`config.mk`:
```
export PLATFORM = asap7
export DESIGN_NAME = load_store_unit
export DESIGN_NICKNAME = d
export VERILOG_FILES = /design/src/rtl/load_store_unit.sv
export SDC_FILE = /design/constraint.sdc
export NUM_CORES = 1
export LEC_CHECK = 0
export BUFFER_PORTS_ARGS = -buffer_cell BUFx2_ASAP7_75t_R
export CAP_MARGIN = 25
export CORE_UTILIZATION = 46
export CORNER = BC
export DETAILED_ROUTE_END_ITERATION = 10
export GPL_ROUTABILITY_DRIVEN = 1
export PLACE_DENSITY = 0.77
export RECOVER_POWER = 50
export SETUP_SLACK_MARGIN = 10.0
export SLEW_MARGIN = 15
export SYNTH_ARGS = -nofsm -noshare
export SYNTH_HDL_FRONTEND = slang
export SYNTH_SLANG_ARGS = --single-unit
export TNS_END_PERCENT = 10
```
`constraint.sdc`:
```
# times in ps, capacitances in fF
create_clock -name clk -period 160 [get_ports clk]
set_input_delay 40 -clock clk [delete_from_list [all_inputs] [get_ports clk]]
set_output_delay 40 -clock clk [all_outputs]
set_load 2 [all_outputs]
```
`src/rtl/load_store_unit.sv`:
```
// Load/store unit: accepts one memory instruction at a time from the core, runs a
// single registered request/ack handshake with data memory, bounds the wait with a
// timeout counter, and reports completion with a one-cycle done pulse.
//
// state  | meaning
// -------+-----------------------------------------------------------------
// IDLE   | waiting for op_valid; legal ops launch a request, illegal ones error
// ACCESS | mem_req held with stable address/data until ack or timeout
// DONE   | done pulse; held op_valid is the completing instruction, ignored
module load_store_unit #(
   parameter int BITS    = 16,
   parameter int TIMEOUT = 15
) (
   input  logic            clk,
   input  logic            rst,
   input  logic            op_valid,
   input  logic            is_load,
   input  logic            is_store,
   input  logic [BITS-1:0] addr,
   input  logic [BITS-1:0] storeData,
   output logic            mem_req,
   output logic            mem_we,
   output logic [BITS-1:0] mem_addr,
   output logic [BITS-1:0] mem_wdata,
   input  logic            mem_ack,
   input  logic [BITS-1:0] mem_rdata,
   output logic [BITS-1:0] dataOut,
   output logic            stall,
   output logic            done,
   output logic            err,
   input  logic            err_clr
);

   typedef enum logic [1:0] {
      S_IDLE   = 2'd0,
      S_ACCESS = 2'd1,
      S_DONE   = 2'd2
   } state_t;

   localparam logic [7:0] TIMEOUT_C = 8'(TIMEOUT);

   state_t          state_q, state_d;
   logic            mem_req_q, mem_req_d;
   logic            mem_we_q, mem_we_d;
   logic [BITS-1:0] mem_addr_q, mem_addr_d;
   logic [BITS-1:0] mem_wdata_q, mem_wdata_d;
   logic [BITS-1:0] data_out_q, data_out_d;
   logic            done_q, done_d;
   logic            err_q, err_d;
   logic [7:0]      wait_q, wait_d;
   logic [7:0]      wait_inc;
   logic            err_set;

   // Next-state and next-output computation for the access FSM.
   always_comb begin
      state_d     = state_q;
      mem_req_d   = mem_req_q;
      mem_we_d    = mem_we_q;
      mem_addr_d  = mem_addr_q;
      mem_wdata_d = mem_wdata_q;
      data_out_d  = data_out_q;
      wait_d      = wait_q;
      done_d      = 1'b0;
      err_set     = 1'b0;
      wait_inc    = wait_q + 8'd1;

      case (state_q)
         S_IDLE: begin
            if (op_valid) begin
               if (is_load ^ is_store) begin
                  mem_addr_d  = addr;
                  mem_wdata_d = storeData;
                  mem_we_d    = is_store;
                  mem_req_d   = 1'b1;
                  wait_d      = 8'd0;
                  state_d     = S_ACCESS;
               end else begin
                  err_set = 1'b1;
                  done_d  = 1'b1;
                  state_d = S_DONE;
               end
            end
         end
         S_ACCESS: begin
            // Ack is checked first so an ack on the final allowed cycle completes normally.
            if (mem_ack) begin
               mem_req_d = 1'b0;
               if (!mem_we_q) begin
                  data_out_d = mem_rdata;
               end
               done_d  = 1'b1;
               state_d = S_DONE;
            end else if (wait_inc == TIMEOUT_C) begin
               wait_d    = wait_inc;
               mem_req_d = 1'b0;
               err_set   = 1'b1;
               done_d    = 1'b1;
               state_d   = S_DONE;
            end else begin
               wait_d = wait_inc;
            end
         end
         S_DONE: begin
            state_d = S_IDLE;
         end
         default: begin
            state_d   = S_IDLE;
            mem_req_d = 1'b0;
         end
      endcase

      if (err_set) begin
         err_d = 1'b1;
      end else if (err_clr) begin
         err_d = 1'b0;
      end else begin
         err_d = err_q;
      end
   end

   // State and registered outputs; rst overrides everything.
   always_ff @(posedge clk) begin
      if (rst) begin
         state_q     <= S_IDLE;
         mem_req_q   <= 1'b0;
         mem_we_q    <= 1'b0;
         mem_addr_q  <= '0;
         mem_wdata_q <= '0;
         data_out_q  <= '0;
         done_q      <= 1'b0;
         err_q       <= 1'b0;
         wait_q      <= 8'd0;
      end else begin
         state_q     <= state_d;
         mem_req_q   <= mem_req_d;
         mem_we_q    <= mem_we_d;
         mem_addr_q  <= mem_addr_d;
         mem_wdata_q <= mem_wdata_d;
         data_out_q  <= data_out_d;
         done_q      <= done_d;
         err_q       <= err_d;
         wait_q      <= wait_d;
      end
   end

   // Stall is combinational; while rst is held the unit behaves as if in IDLE.
   always_comb begin
      if (rst) begin
         stall = op_valid;
      end else begin
         stall = (state_q == S_ACCESS) || ((state_q == S_IDLE) && op_valid);
      end
   end

   assign mem_req   = mem_req_q;
   assign mem_we    = mem_we_q;
   assign mem_addr  = mem_addr_q;
   assign mem_wdata = mem_wdata_q;
   assign dataOut   = data_out_q;
   assign done      = done_q;
   assign err       = err_q;

endmodule

```
# Yosys cells after proc, flatten, opt, wreduce, memory -nomap -nowiden
# Cells that the tools add are included.
# W data, S select, Z words.
word_totals:
  mem_count: 0
  in_bits: 55
  reg_bits: 62
  output_inout_bits: 53
  romBits: 0
  ramBits: 0
  elab_cells: 54
  latch_bits: 0
classes:
  div_mod_pow: 0
  n_shift: 0
  add_sub_neg: 1
  reduce_logical: 10
  n_mul: 0
  n_mux: 24
  order_cmp: 0
  bitwise: 3
  n_eq_ne: 7
ops:
  columns: ["op", "n"]
  rows:
  - ["$mux W8", 3]
  - ["$pmux W8 S2", 1]
  - ["$mux W1", 12]
  - ["$add A8 B1 Y8 const B", 1]
  - ["$eq A8 B4 Y1 const B", 1]
  - ["$mux W2", 4]
  - ["$reduce_and A4 Y1", 2]
  - ["$ne A2 B2 Y1 const B", 3]
  - ["$reduce_and A3 Y1", 2]
  - ["$pmux W1 S2", 2]
  - ["$pmux W2 S2", 1]
  - ["$reduce_bool A2 Y1", 2]
  - ["$ne A3 B3 Y1 const B", 1]
  - ["$pmux W1 S3", 1]
  - ["$eq A2 B1 Y1 const B", 1]
  - ["$eq A2 B2 Y1 const B", 1]
  - ["$logic_not A2 Y1", 1]
  - ["$not A1 Y1", 2]
  - ["$reduce_and A2 Y1", 1]
  - ["$logic_and A1 B1 Y1", 1]
  - ["$logic_or A1 B1 Y1", 1]
  - ["$xor A1 B1 Y1", 1]

# Longest topological paths before layout
# Gate-level depths: netlist of the first run.
depth:
  ltp_word: 6
  ltp_mapped: 6
  depth_no_buf: 4

# Worst setup path before layout of the first run
# Ideal clock, no wire load.
synth_timing:
  path_type: "register to register"
  startpoint: "register state_q[1]"
  endpoint: "register data_out_q[10], in the netlist dataOut[10]"
  slack_ps: 0.5
  n_path_buf: 1
  path_stages_with_launch: 6
  setup_ps: 15.2
  synth_period_minus_slack_ps: 159.5
  arrival_time_ps: 144.3
  t_required_ps: 144.8
  cell_sequence: "DFFHQNx1 > INVx2 > OR4x2 > BUFx6f > NAND2x1 > OA211x2"
synth_between:
  elab_chain_len: 2
synth_rtl:
  columns: ["element", "line_no", "text"]
  rows:
  - ["start, declared", "42", "state_t state_q, state_d;"]
  - ["start signal, assigned", "134", "state_q <= state_d;"]
  - ["$eq A2 B1 Y1", "67", "case (state_q)"]
  - ["$reduce_and A3 Y1 (no source line)", null, null]
  - ["end signal, assigned", "139", "data_out_q <= data_out_d;"]
  - ["end, declared", "47", "logic [BITS-1:0] data_out_q, data_out_d;"]
# No other way between the ends.
# A chain may end at the register's enable or synchronous reset.

# Worst setup path in the final report of the first run
layout_timing:
  startpoint: "register state_q[0]"
  endpoint: "output port stall"
layout_between:
  elab_chain_len: 4
  word_cells_on_any_way: 5
  cone_classes: "1 x eq/ne; 1 x mux; 3 x reduce/logical"
layout_rtl:
  columns: ["element", "line_no", "text"]
  rows:
  - ["$logic_not A2 Y1", "151", "stall = (state_q == S_ACCESS) || ((state_q == S_IDLE) && op_valid);"]
  - ["$logic_and A1 B1 Y1", "151", null]
  - ["$logic_or A1 B1 Y1 (*)", "151", null]
  - ["$mux W1 (*)", "148", "if (rst) begin"]
  - ["end, declared", "28", "output logic stall,"]
# Mark *: on every way between the ends. The rest lies on a longest branch, timed or not.

==> key figures, run 1 <==
Die
  – Die width: 11.35 um
  – Io pins: approximately 110
  – # rows: 34
  – Die Area: between 100 and 150 um2
  – Die H: between 10 and 15 um
  – Core footprint: around 85 um2
  – Starting Density: 0.4718

Logic synthesis
  – Top cell type's share of synthesized area: 0.4494
  – Top_reg_cell synth: DFFHQNx1
  – Sequential share of the synthesized area: 0.4494
  – Syn. warnings: 1
  – Async set-reset flop share out of synthesis: 0
  – Synth Register Bits: 62
  – Synthesized cell area: 40.23 um2
  – Largest cells by area after synthesis: DFFHQNx1 (45%), OA211x2 (15%), AO21x1 (8.0%)
  – Post-Syn Area per Cell: 0.1310 um2
  – Syn Nets: 362
  – Cell variety after synth: 34
  – Post-Syn Instances: between 300 and 400
  – Largest area contributor in the netlist: DFFHQNx1

Critical path
  – WS Path Type: reg2out
  – Worst path buffer plus inverter count: 3
  – R2R setup slack: -4 ps
  – CP endpoint kind: output pin
  – Critical path data arrival time: between 150 and 200 ps
  – Delay-heaviest family, CP: flip-flops
  – Worst-path cell chain: BUFx6f > INVx4 > AO21x1 > OA21x2 > BUFx3
  – Critical Path RT: ~120 ps
  – Startpoint Class: register
  – Critical-path top delay cell: DFFHQNx1
  – FF-to-FF Start: state_q[0]
  – R2R depth: 6
  – R2R Path End: wait_q[7]
  – CP Max Fanout: 2
  – Crit-path max cell delay: between 40 and 50 ps

Finish
  – N_diodes: 0
  – Storage cell area: between 15 and 20 um2
  – Most frequent cells in the layout: BUFx2 (92), INVx1 (62), DFFHQNx1 (62)
  – Area occupied by multi-input gates: 17.51 um2
  – Final Core Density: 0.6392
  – Post-Layout Cell Count: between 500 and 600
  – Nets: between 400 and 500
  – Fillers: approximately 460
  – P&R area growth vs syn: 35.48%
  – Share of cells above drive strength 1: 0.5395
  – Most common cell after layout, fill and taps aside: BUFx2

GRT
  – GR M2 Demand/Resource: 0.1717
  – Grt peak-use layer: M2
  – GR Overflow Total: 0
  – First-pass GRT wire length: approximately 1.4 mm
  – GR Util M3: 0.1567
  – M4 usage: 0.04851
  – Largest net degree at the start of global routing: 54
  – GRT Util Overall: 0.08426
  – Number of global-route vias before repair: about 3200

Drt
  – Drt wl/cell: 1.675 um
  – DR DRC count: 0
  – Initial DRC Count: slightly above 90
  – Drt total wl: approximately 860 um
  – TritonRoute pass-1 iters: 3
  – Vias/cell: between 6 and 7
  – Final ANT Viol Nets: 0
  – DR vias: ~3300

Power
  – Part of the power in registers: 0.436
  – Sw power: roughly 0.4 mW
  – Switching part of the total: 0.2576
  – PwrDens: roughly 28000 nW/um2
  – Clock share of power: 0.330
  – Gate power share: 0.234
  – Int Pwr: about 1.1 mW
  – VDD IR-drop max: approximately 0.007 V
  – Leak pwr: between 30 and 40 nW

Clocking
  – # H-tree levels: 3
  – CTS Hold Bufs: 0
  – CTS tree: done
  – Num CTS Buffers: 9
  – Max Root-Sink Buffers: 2
  – Clk Latency, worst-skew pair: roughly 44 ps
  – Root Driver: BUFx2
  – Clock transition at path regs: between 20 and 25 ps
  – Clk sink count: 62

Timing
  – Setup violations, final: 21
  – Tightest Pin Transition: between 70 and 80 ps
  – Max Slew Vio Count: 0
  – RSZ-0062 raised after global routing: true
  – Fin crit period: ~190 ps
  – Relative slew slack: 0.7803
  – Ratio of final minimum period to clock period: 1.195
  – Skew final: between 3 and 4 ps
  – Worst setup margin: -31.27 ps
  – Final Hold Fails: 0
  – FMAX: about 5200 MHz

Place
  – GPL Wtd Cong: between 0.5 and 0.6
  – PortBufs: roughly 110
  – HPWL Detailed: roughly 640 um
  – Placed cells: roughly 490

Outcome
  – Violations in the final reports: setup timing
  – Status: finished, violations left

Run
  – Max-cap violation count: 0

Worst hold path
  – Worst hold path startpoint: storeData[6]
  – Hold EP: mem_wdata[6]
  – Hold crit path type: in2reg
  – Min-Delay Path Depth: 2
-- worst max path at each step --
stage | startpoint | endpoint | slack [ps] | cells past startpoint
global route | state_q[0] | stall | -36 | 5
finish | state_q[0] | stall | -31 | 5
floorplan | state_q[1] | dataOut[10] | 0.5 | 5
global placement | is_load | mem_wdata[5] | -7 | 5
detailed placement | is_load | mem_wdata[7] | -8 | 5
CTS | state_q[0] | stall | -31 | 5
-- logic make-up after synthesis --
logic type	count (synthesis)	share of synthesized area
DFF	62	0.4494
and+or+nand+nor	49	0.1185
buffers and inverters	87	0.1200
AOI/OAI and AO/OA	107	0.3041
xor gates and xnor gates	2	0.007974
-- per-layer routing --
layer / vias to the layer above / routed length, um / part of all wire
M1: 1301 / - / -
M2: 1688 / 304 / 0.36
M3: 210 / 394 / 0.46
M4: 80 / 97 / 0.11
M5: 0 / 59 / 0.069
M6: 0 / 0 / 0
M7: - / 0 / 0
-- cells in the mapped netlist, types with 3 or more instances --
master	n
AND2x2	3
AND3x1	4
AO21x1	37
AO31x2	3
AOI21x1	4
BUFx2	10
BUFx3	9
BUFx6f	3
DFFHQNx1	62
INVx1	63
NAND2x1	21
NOR2x1	3
OA211x2	51
OA21x2	3
OR2x2	4
OR4x1	3
-- power by group through the flow --
stage	clock, mW	combinational (mW)	sequential [mW]
2_1_floorplan	0	0.230	0.683
3_3_place_gp	0	0.339	0.685
3_5_place_dp	0	0.341	0.685
4_1_cts	0.503	0.355	0.661
5_1_grt	0.520	0.371	0.663
6_report	0.501	0.355	0.661
-- layout make-up --
class                      count  area share
sequential                    62      0.3317
multi-input combinational    158      0.3213
timing repair buffer         144      0.2228
inverter                      65     0.05350
tap                           68     0.03638
clock buffer                  13     0.03291
clock inverter                 1    0.001338
-- sequential cells by signal, summed over array words and instances, names as in the netlist --
signal and cells:
dataOut 16, mem_addr 16, mem_wdata 16, wait_q 8, state_q 2, done 1, err 1, mem_req 1
mem_we 1
-- stage by stage --
| step | worst slack, ps | power, mW | hold slack (ps) | area (um2) | TNS, ps |
|---|---|---|---|---|---|
| floorplan | 0.4856 | 0.9128 | 37.87 | 40.23 | 0 |
| global placement | -6.613 | 1.023 | 38.98 | 51.64 | -220.1 |
| detailed placement | -8.166 | 1.026 | 39.96 | 51.64 | -255.0 |
| CTS | -30.79 | 1.519 | 11.60 | 54.28 | -32.31 |
| global route | -36.26 | 1.554 | 8.838 | 54.50 | -168.3 |
| finish | -31.27 | 1.517 | 12.49 | 54.50 | -62.22 |
-- what timing repair did --
item	in CTS	in global routing
gates resized for setup	30	6
pin swaps	25	19
cloned	0	1
setup buffers	3	1
setup endpoints to repair	47	108
No activity file was read; power rests on OpenSTA's default activity.
==> run 2: changes to the inputs <==
--- a/config.mk
+++ b/config.mk
@@ -11,7 +11,7 @@
 export CORNER = BC
 export DETAILED_ROUTE_END_ITERATION = 10
 export GPL_ROUTABILITY_DRIVEN = 1
-export PLACE_DENSITY = 0.77
+export PLACE_DENSITY_LB_ADDON = 0.05
 export RECOVER_POWER = 50
 export SETUP_SLACK_MARGIN = 10.0
 export SLEW_MARGIN = 15
==> key figures, run 2 (synthesized netlist as in run 1, its figures left out) <==
Outcome
  – Status: finished, violations left (unchanged)
  – Violations in the final reports: setup timing (unchanged)

Die
  – Starting Density: 0.4718 (unchanged)
  – Die H: 11.35 um (unchanged)
  – # rows: 34 (unchanged)
  – Core footprint: 85.26 um2 (unchanged)
  – Die width: 11.35 um (unchanged)
  – Io pins: 108 (unchanged)
  – Die Area: 128.8 um2 (unchanged)

Critical path
  – Startpoint Class: register (unchanged)
  – CP Max Fanout: 2 (unchanged)
  – CP Launch Point: state_q[0] (unchanged)
  – FF-to-FF Start: state_q[1] (was state_q[0])
  – Critical Path RT: 120 ps (about the same)
  – WS Path Type: reg2out (unchanged)
  – Critical path data arrival time: 142 ps (was 151 ps)
  – CP endpoint kind: output pin (unchanged)
  – R2R depth: 6 (unchanged)

GRT
  – GRT Util Overall: 0.08462 (was 0.08426)
  – GR Overflow Total: 0 (unchanged)
  – First-pass GRT wire length: 1.387 mm (was 1.380 mm)
  – Number of global-route vias before repair: 3248 (was 3161)
  – Largest net degree at the start of global routing: 54 (unchanged)

Place
  – HPWL Detailed: 618.3 um (was 640 um)
  – Place WS: -6.027 ps (was -8.166 ps)
  – GPL Wtd Cong: 0.5480 (was 0.5544)
  – Placed cells: 492 (was 493)
  – PortBufs: 107 (unchanged)

Clocking
  – Clock transition at path regs: 27 ps (was 25 ps)
  – CTS Hold Bufs: 0 (unchanged)
  – # H-tree levels: 3 (unchanged)
  – Clk sink count: 62 (unchanged)
  – Max Root-Sink Buffers: 2 (unchanged)
  – Root Driver: BUFx2 (unchanged)
  – Clk Latency, worst-skew pair: 46 ps (was 44 ps)
  – CTS tree: done (unchanged)
  – Num CTS Buffers: 9 (unchanged)

Drt
  – Vias/cell: 6.234 (was 6.417)
  – Initial DRC Count: 65 (was 93)
  – DR vias: 3217 (was 3279)
  – Drt total wl: 849 um (was 856 um)
  – DR DRC count: 0 (unchanged)
  – Final ANT Viol Nets: 0 (unchanged)
  – Drt wl/cell: 1.645 um (was 1.675 um)
  – TritonRoute pass-1 iters: 3 (unchanged)

Timing
  – Max Slew Vio Count: 0 (unchanged)
  – Ratio of final minimum period to clock period: 1.138 (was 1.195)
  – Fin crit period: 182.1 ps (was 191.3 ps)
  – Setup violations, final: 52 (was 21)
  – RSZ-0062 raised after global routing: true (unchanged)
  – Relative slew slack: 0.8604 (was 0.7803)
  – Setup TNS: -409.8 ps (was -62.22 ps)
  – Skew final: 4.084 ps (was 3.809 ps)
  – Worst setup margin: -22.07 ps (was -31.27 ps)
  – Tightest Pin Transition: 44.66 ps (was 70.32 ps)
  – FMAX: 5492 MHz (was 5228 MHz)
  – Final Hold Fails: 0 (unchanged)

Finish
  – Most frequent cells in the layout: BUFx3 (77), BUFx2 (65), INVx1 (62), DFFHQNx1 (62), OA211x2 (51) (was BUFx2 (92), INVx1 (62), DFFHQNx1 (62))
  – Area occupied by multi-input gates: 17.63 um2 (was 17.51 um2)
  – Nets: 498 (was 495)
  – Final Core Density: 0.6493 (was 0.6392)
  – Fillers: 484 (was 463)
  – Share of cells above drive strength 1: 0.5491 (was 0.5395)
  – Post-Layout Cell Count: 516 (was 511)
  – P&R area growth vs syn: 37.62% (was 35.48%)
  – Most common cell after layout, fill and taps aside: BUFx3 (was BUFx2)
  – Storage cell area: 18.08 um2 (unchanged)
  – N_diodes: 0 (unchanged)

Worst hold path
  – Min-Delay Path Depth: 2 (unchanged)
  – Worst hold path startpoint: storeData[10] (was storeData[6])
  – Hold crit path type: in2reg (unchanged)

Power
  – Leak pwr: 36.90 nW (was 35.86 nW)
  – VDD IR-drop max: 0.008219 V (was 0.006947 V)
  – PwrDens: 27780 nW/um2 (was 27840 nW/um2)

Run
  – Max-cap violation count: 0 (unchanged)
[run 2: cell type report]
| cell class | instances | share of cell area |
|---|---|---|
| sequential | 62 | 0.3266 |
| tap | 68 | 0.03582 |
| clock buffer | 12 | 0.02818 |
| multi-input combinational | 158 | 0.3184 |
| clock inverter | 4 | 0.007111 |
| timing repair buffer | 147 | 0.2318 |
| inverter | 65 | 0.05215 |
[run 2: report_power, final]
| group | switching, mW | internal [mW] | leakage, nW |
|---|---|---|---|
| combinational | 0.160 | 0.209 | 25.2 |
| clock | 0.245 | 0.262 | 1.61 |
| sequential | 0.0174 | 0.644 | 10.1 |
[run 2: per-stage QoR]
step                total power, mW  hold WS (ps)  area [um2]
CTS                           1.539         9.654       54.72
global placement              1.025         39.75       51.50
global route                  1.582         7.660       55.36
floorplan                    0.9128         37.87       40.23
finish                        1.538         10.89       55.36
detailed placement            1.026         39.16       51.50
[run 2: metal layers]
layer	wire, um	vias to the layer above	global-route usage
M1	-	1309	-
M2	304	1646	0.1764
M3	389	187	0.1543
M4	95	75	0.04369
M5	59	0	0.04464
M6	0	0	0
M7	0	-	0
[run 2: what timing repair did]
item                                    CTS  global route
cloned                                    1             1
pin swaps                                39            34
setup buffers                             3             3
endpoints found under the setup margin   77           112
gates resized for setup                  58             5
[run 2: worst paths after layout]
kind / slack (ps) / endpoint
min reg2reg: 40 / mem_req
min: 11 / mem_wdata[10]
max reg2reg: -13 / mem_addr[2]
max: -22 / stall
[run 2: worst max-delay path: stages (launching register included)]
cell,delay (ps)
DFFHQNx1,45
INVx2,9
AO21x1,13
OA21x2,16
BUFx3,13
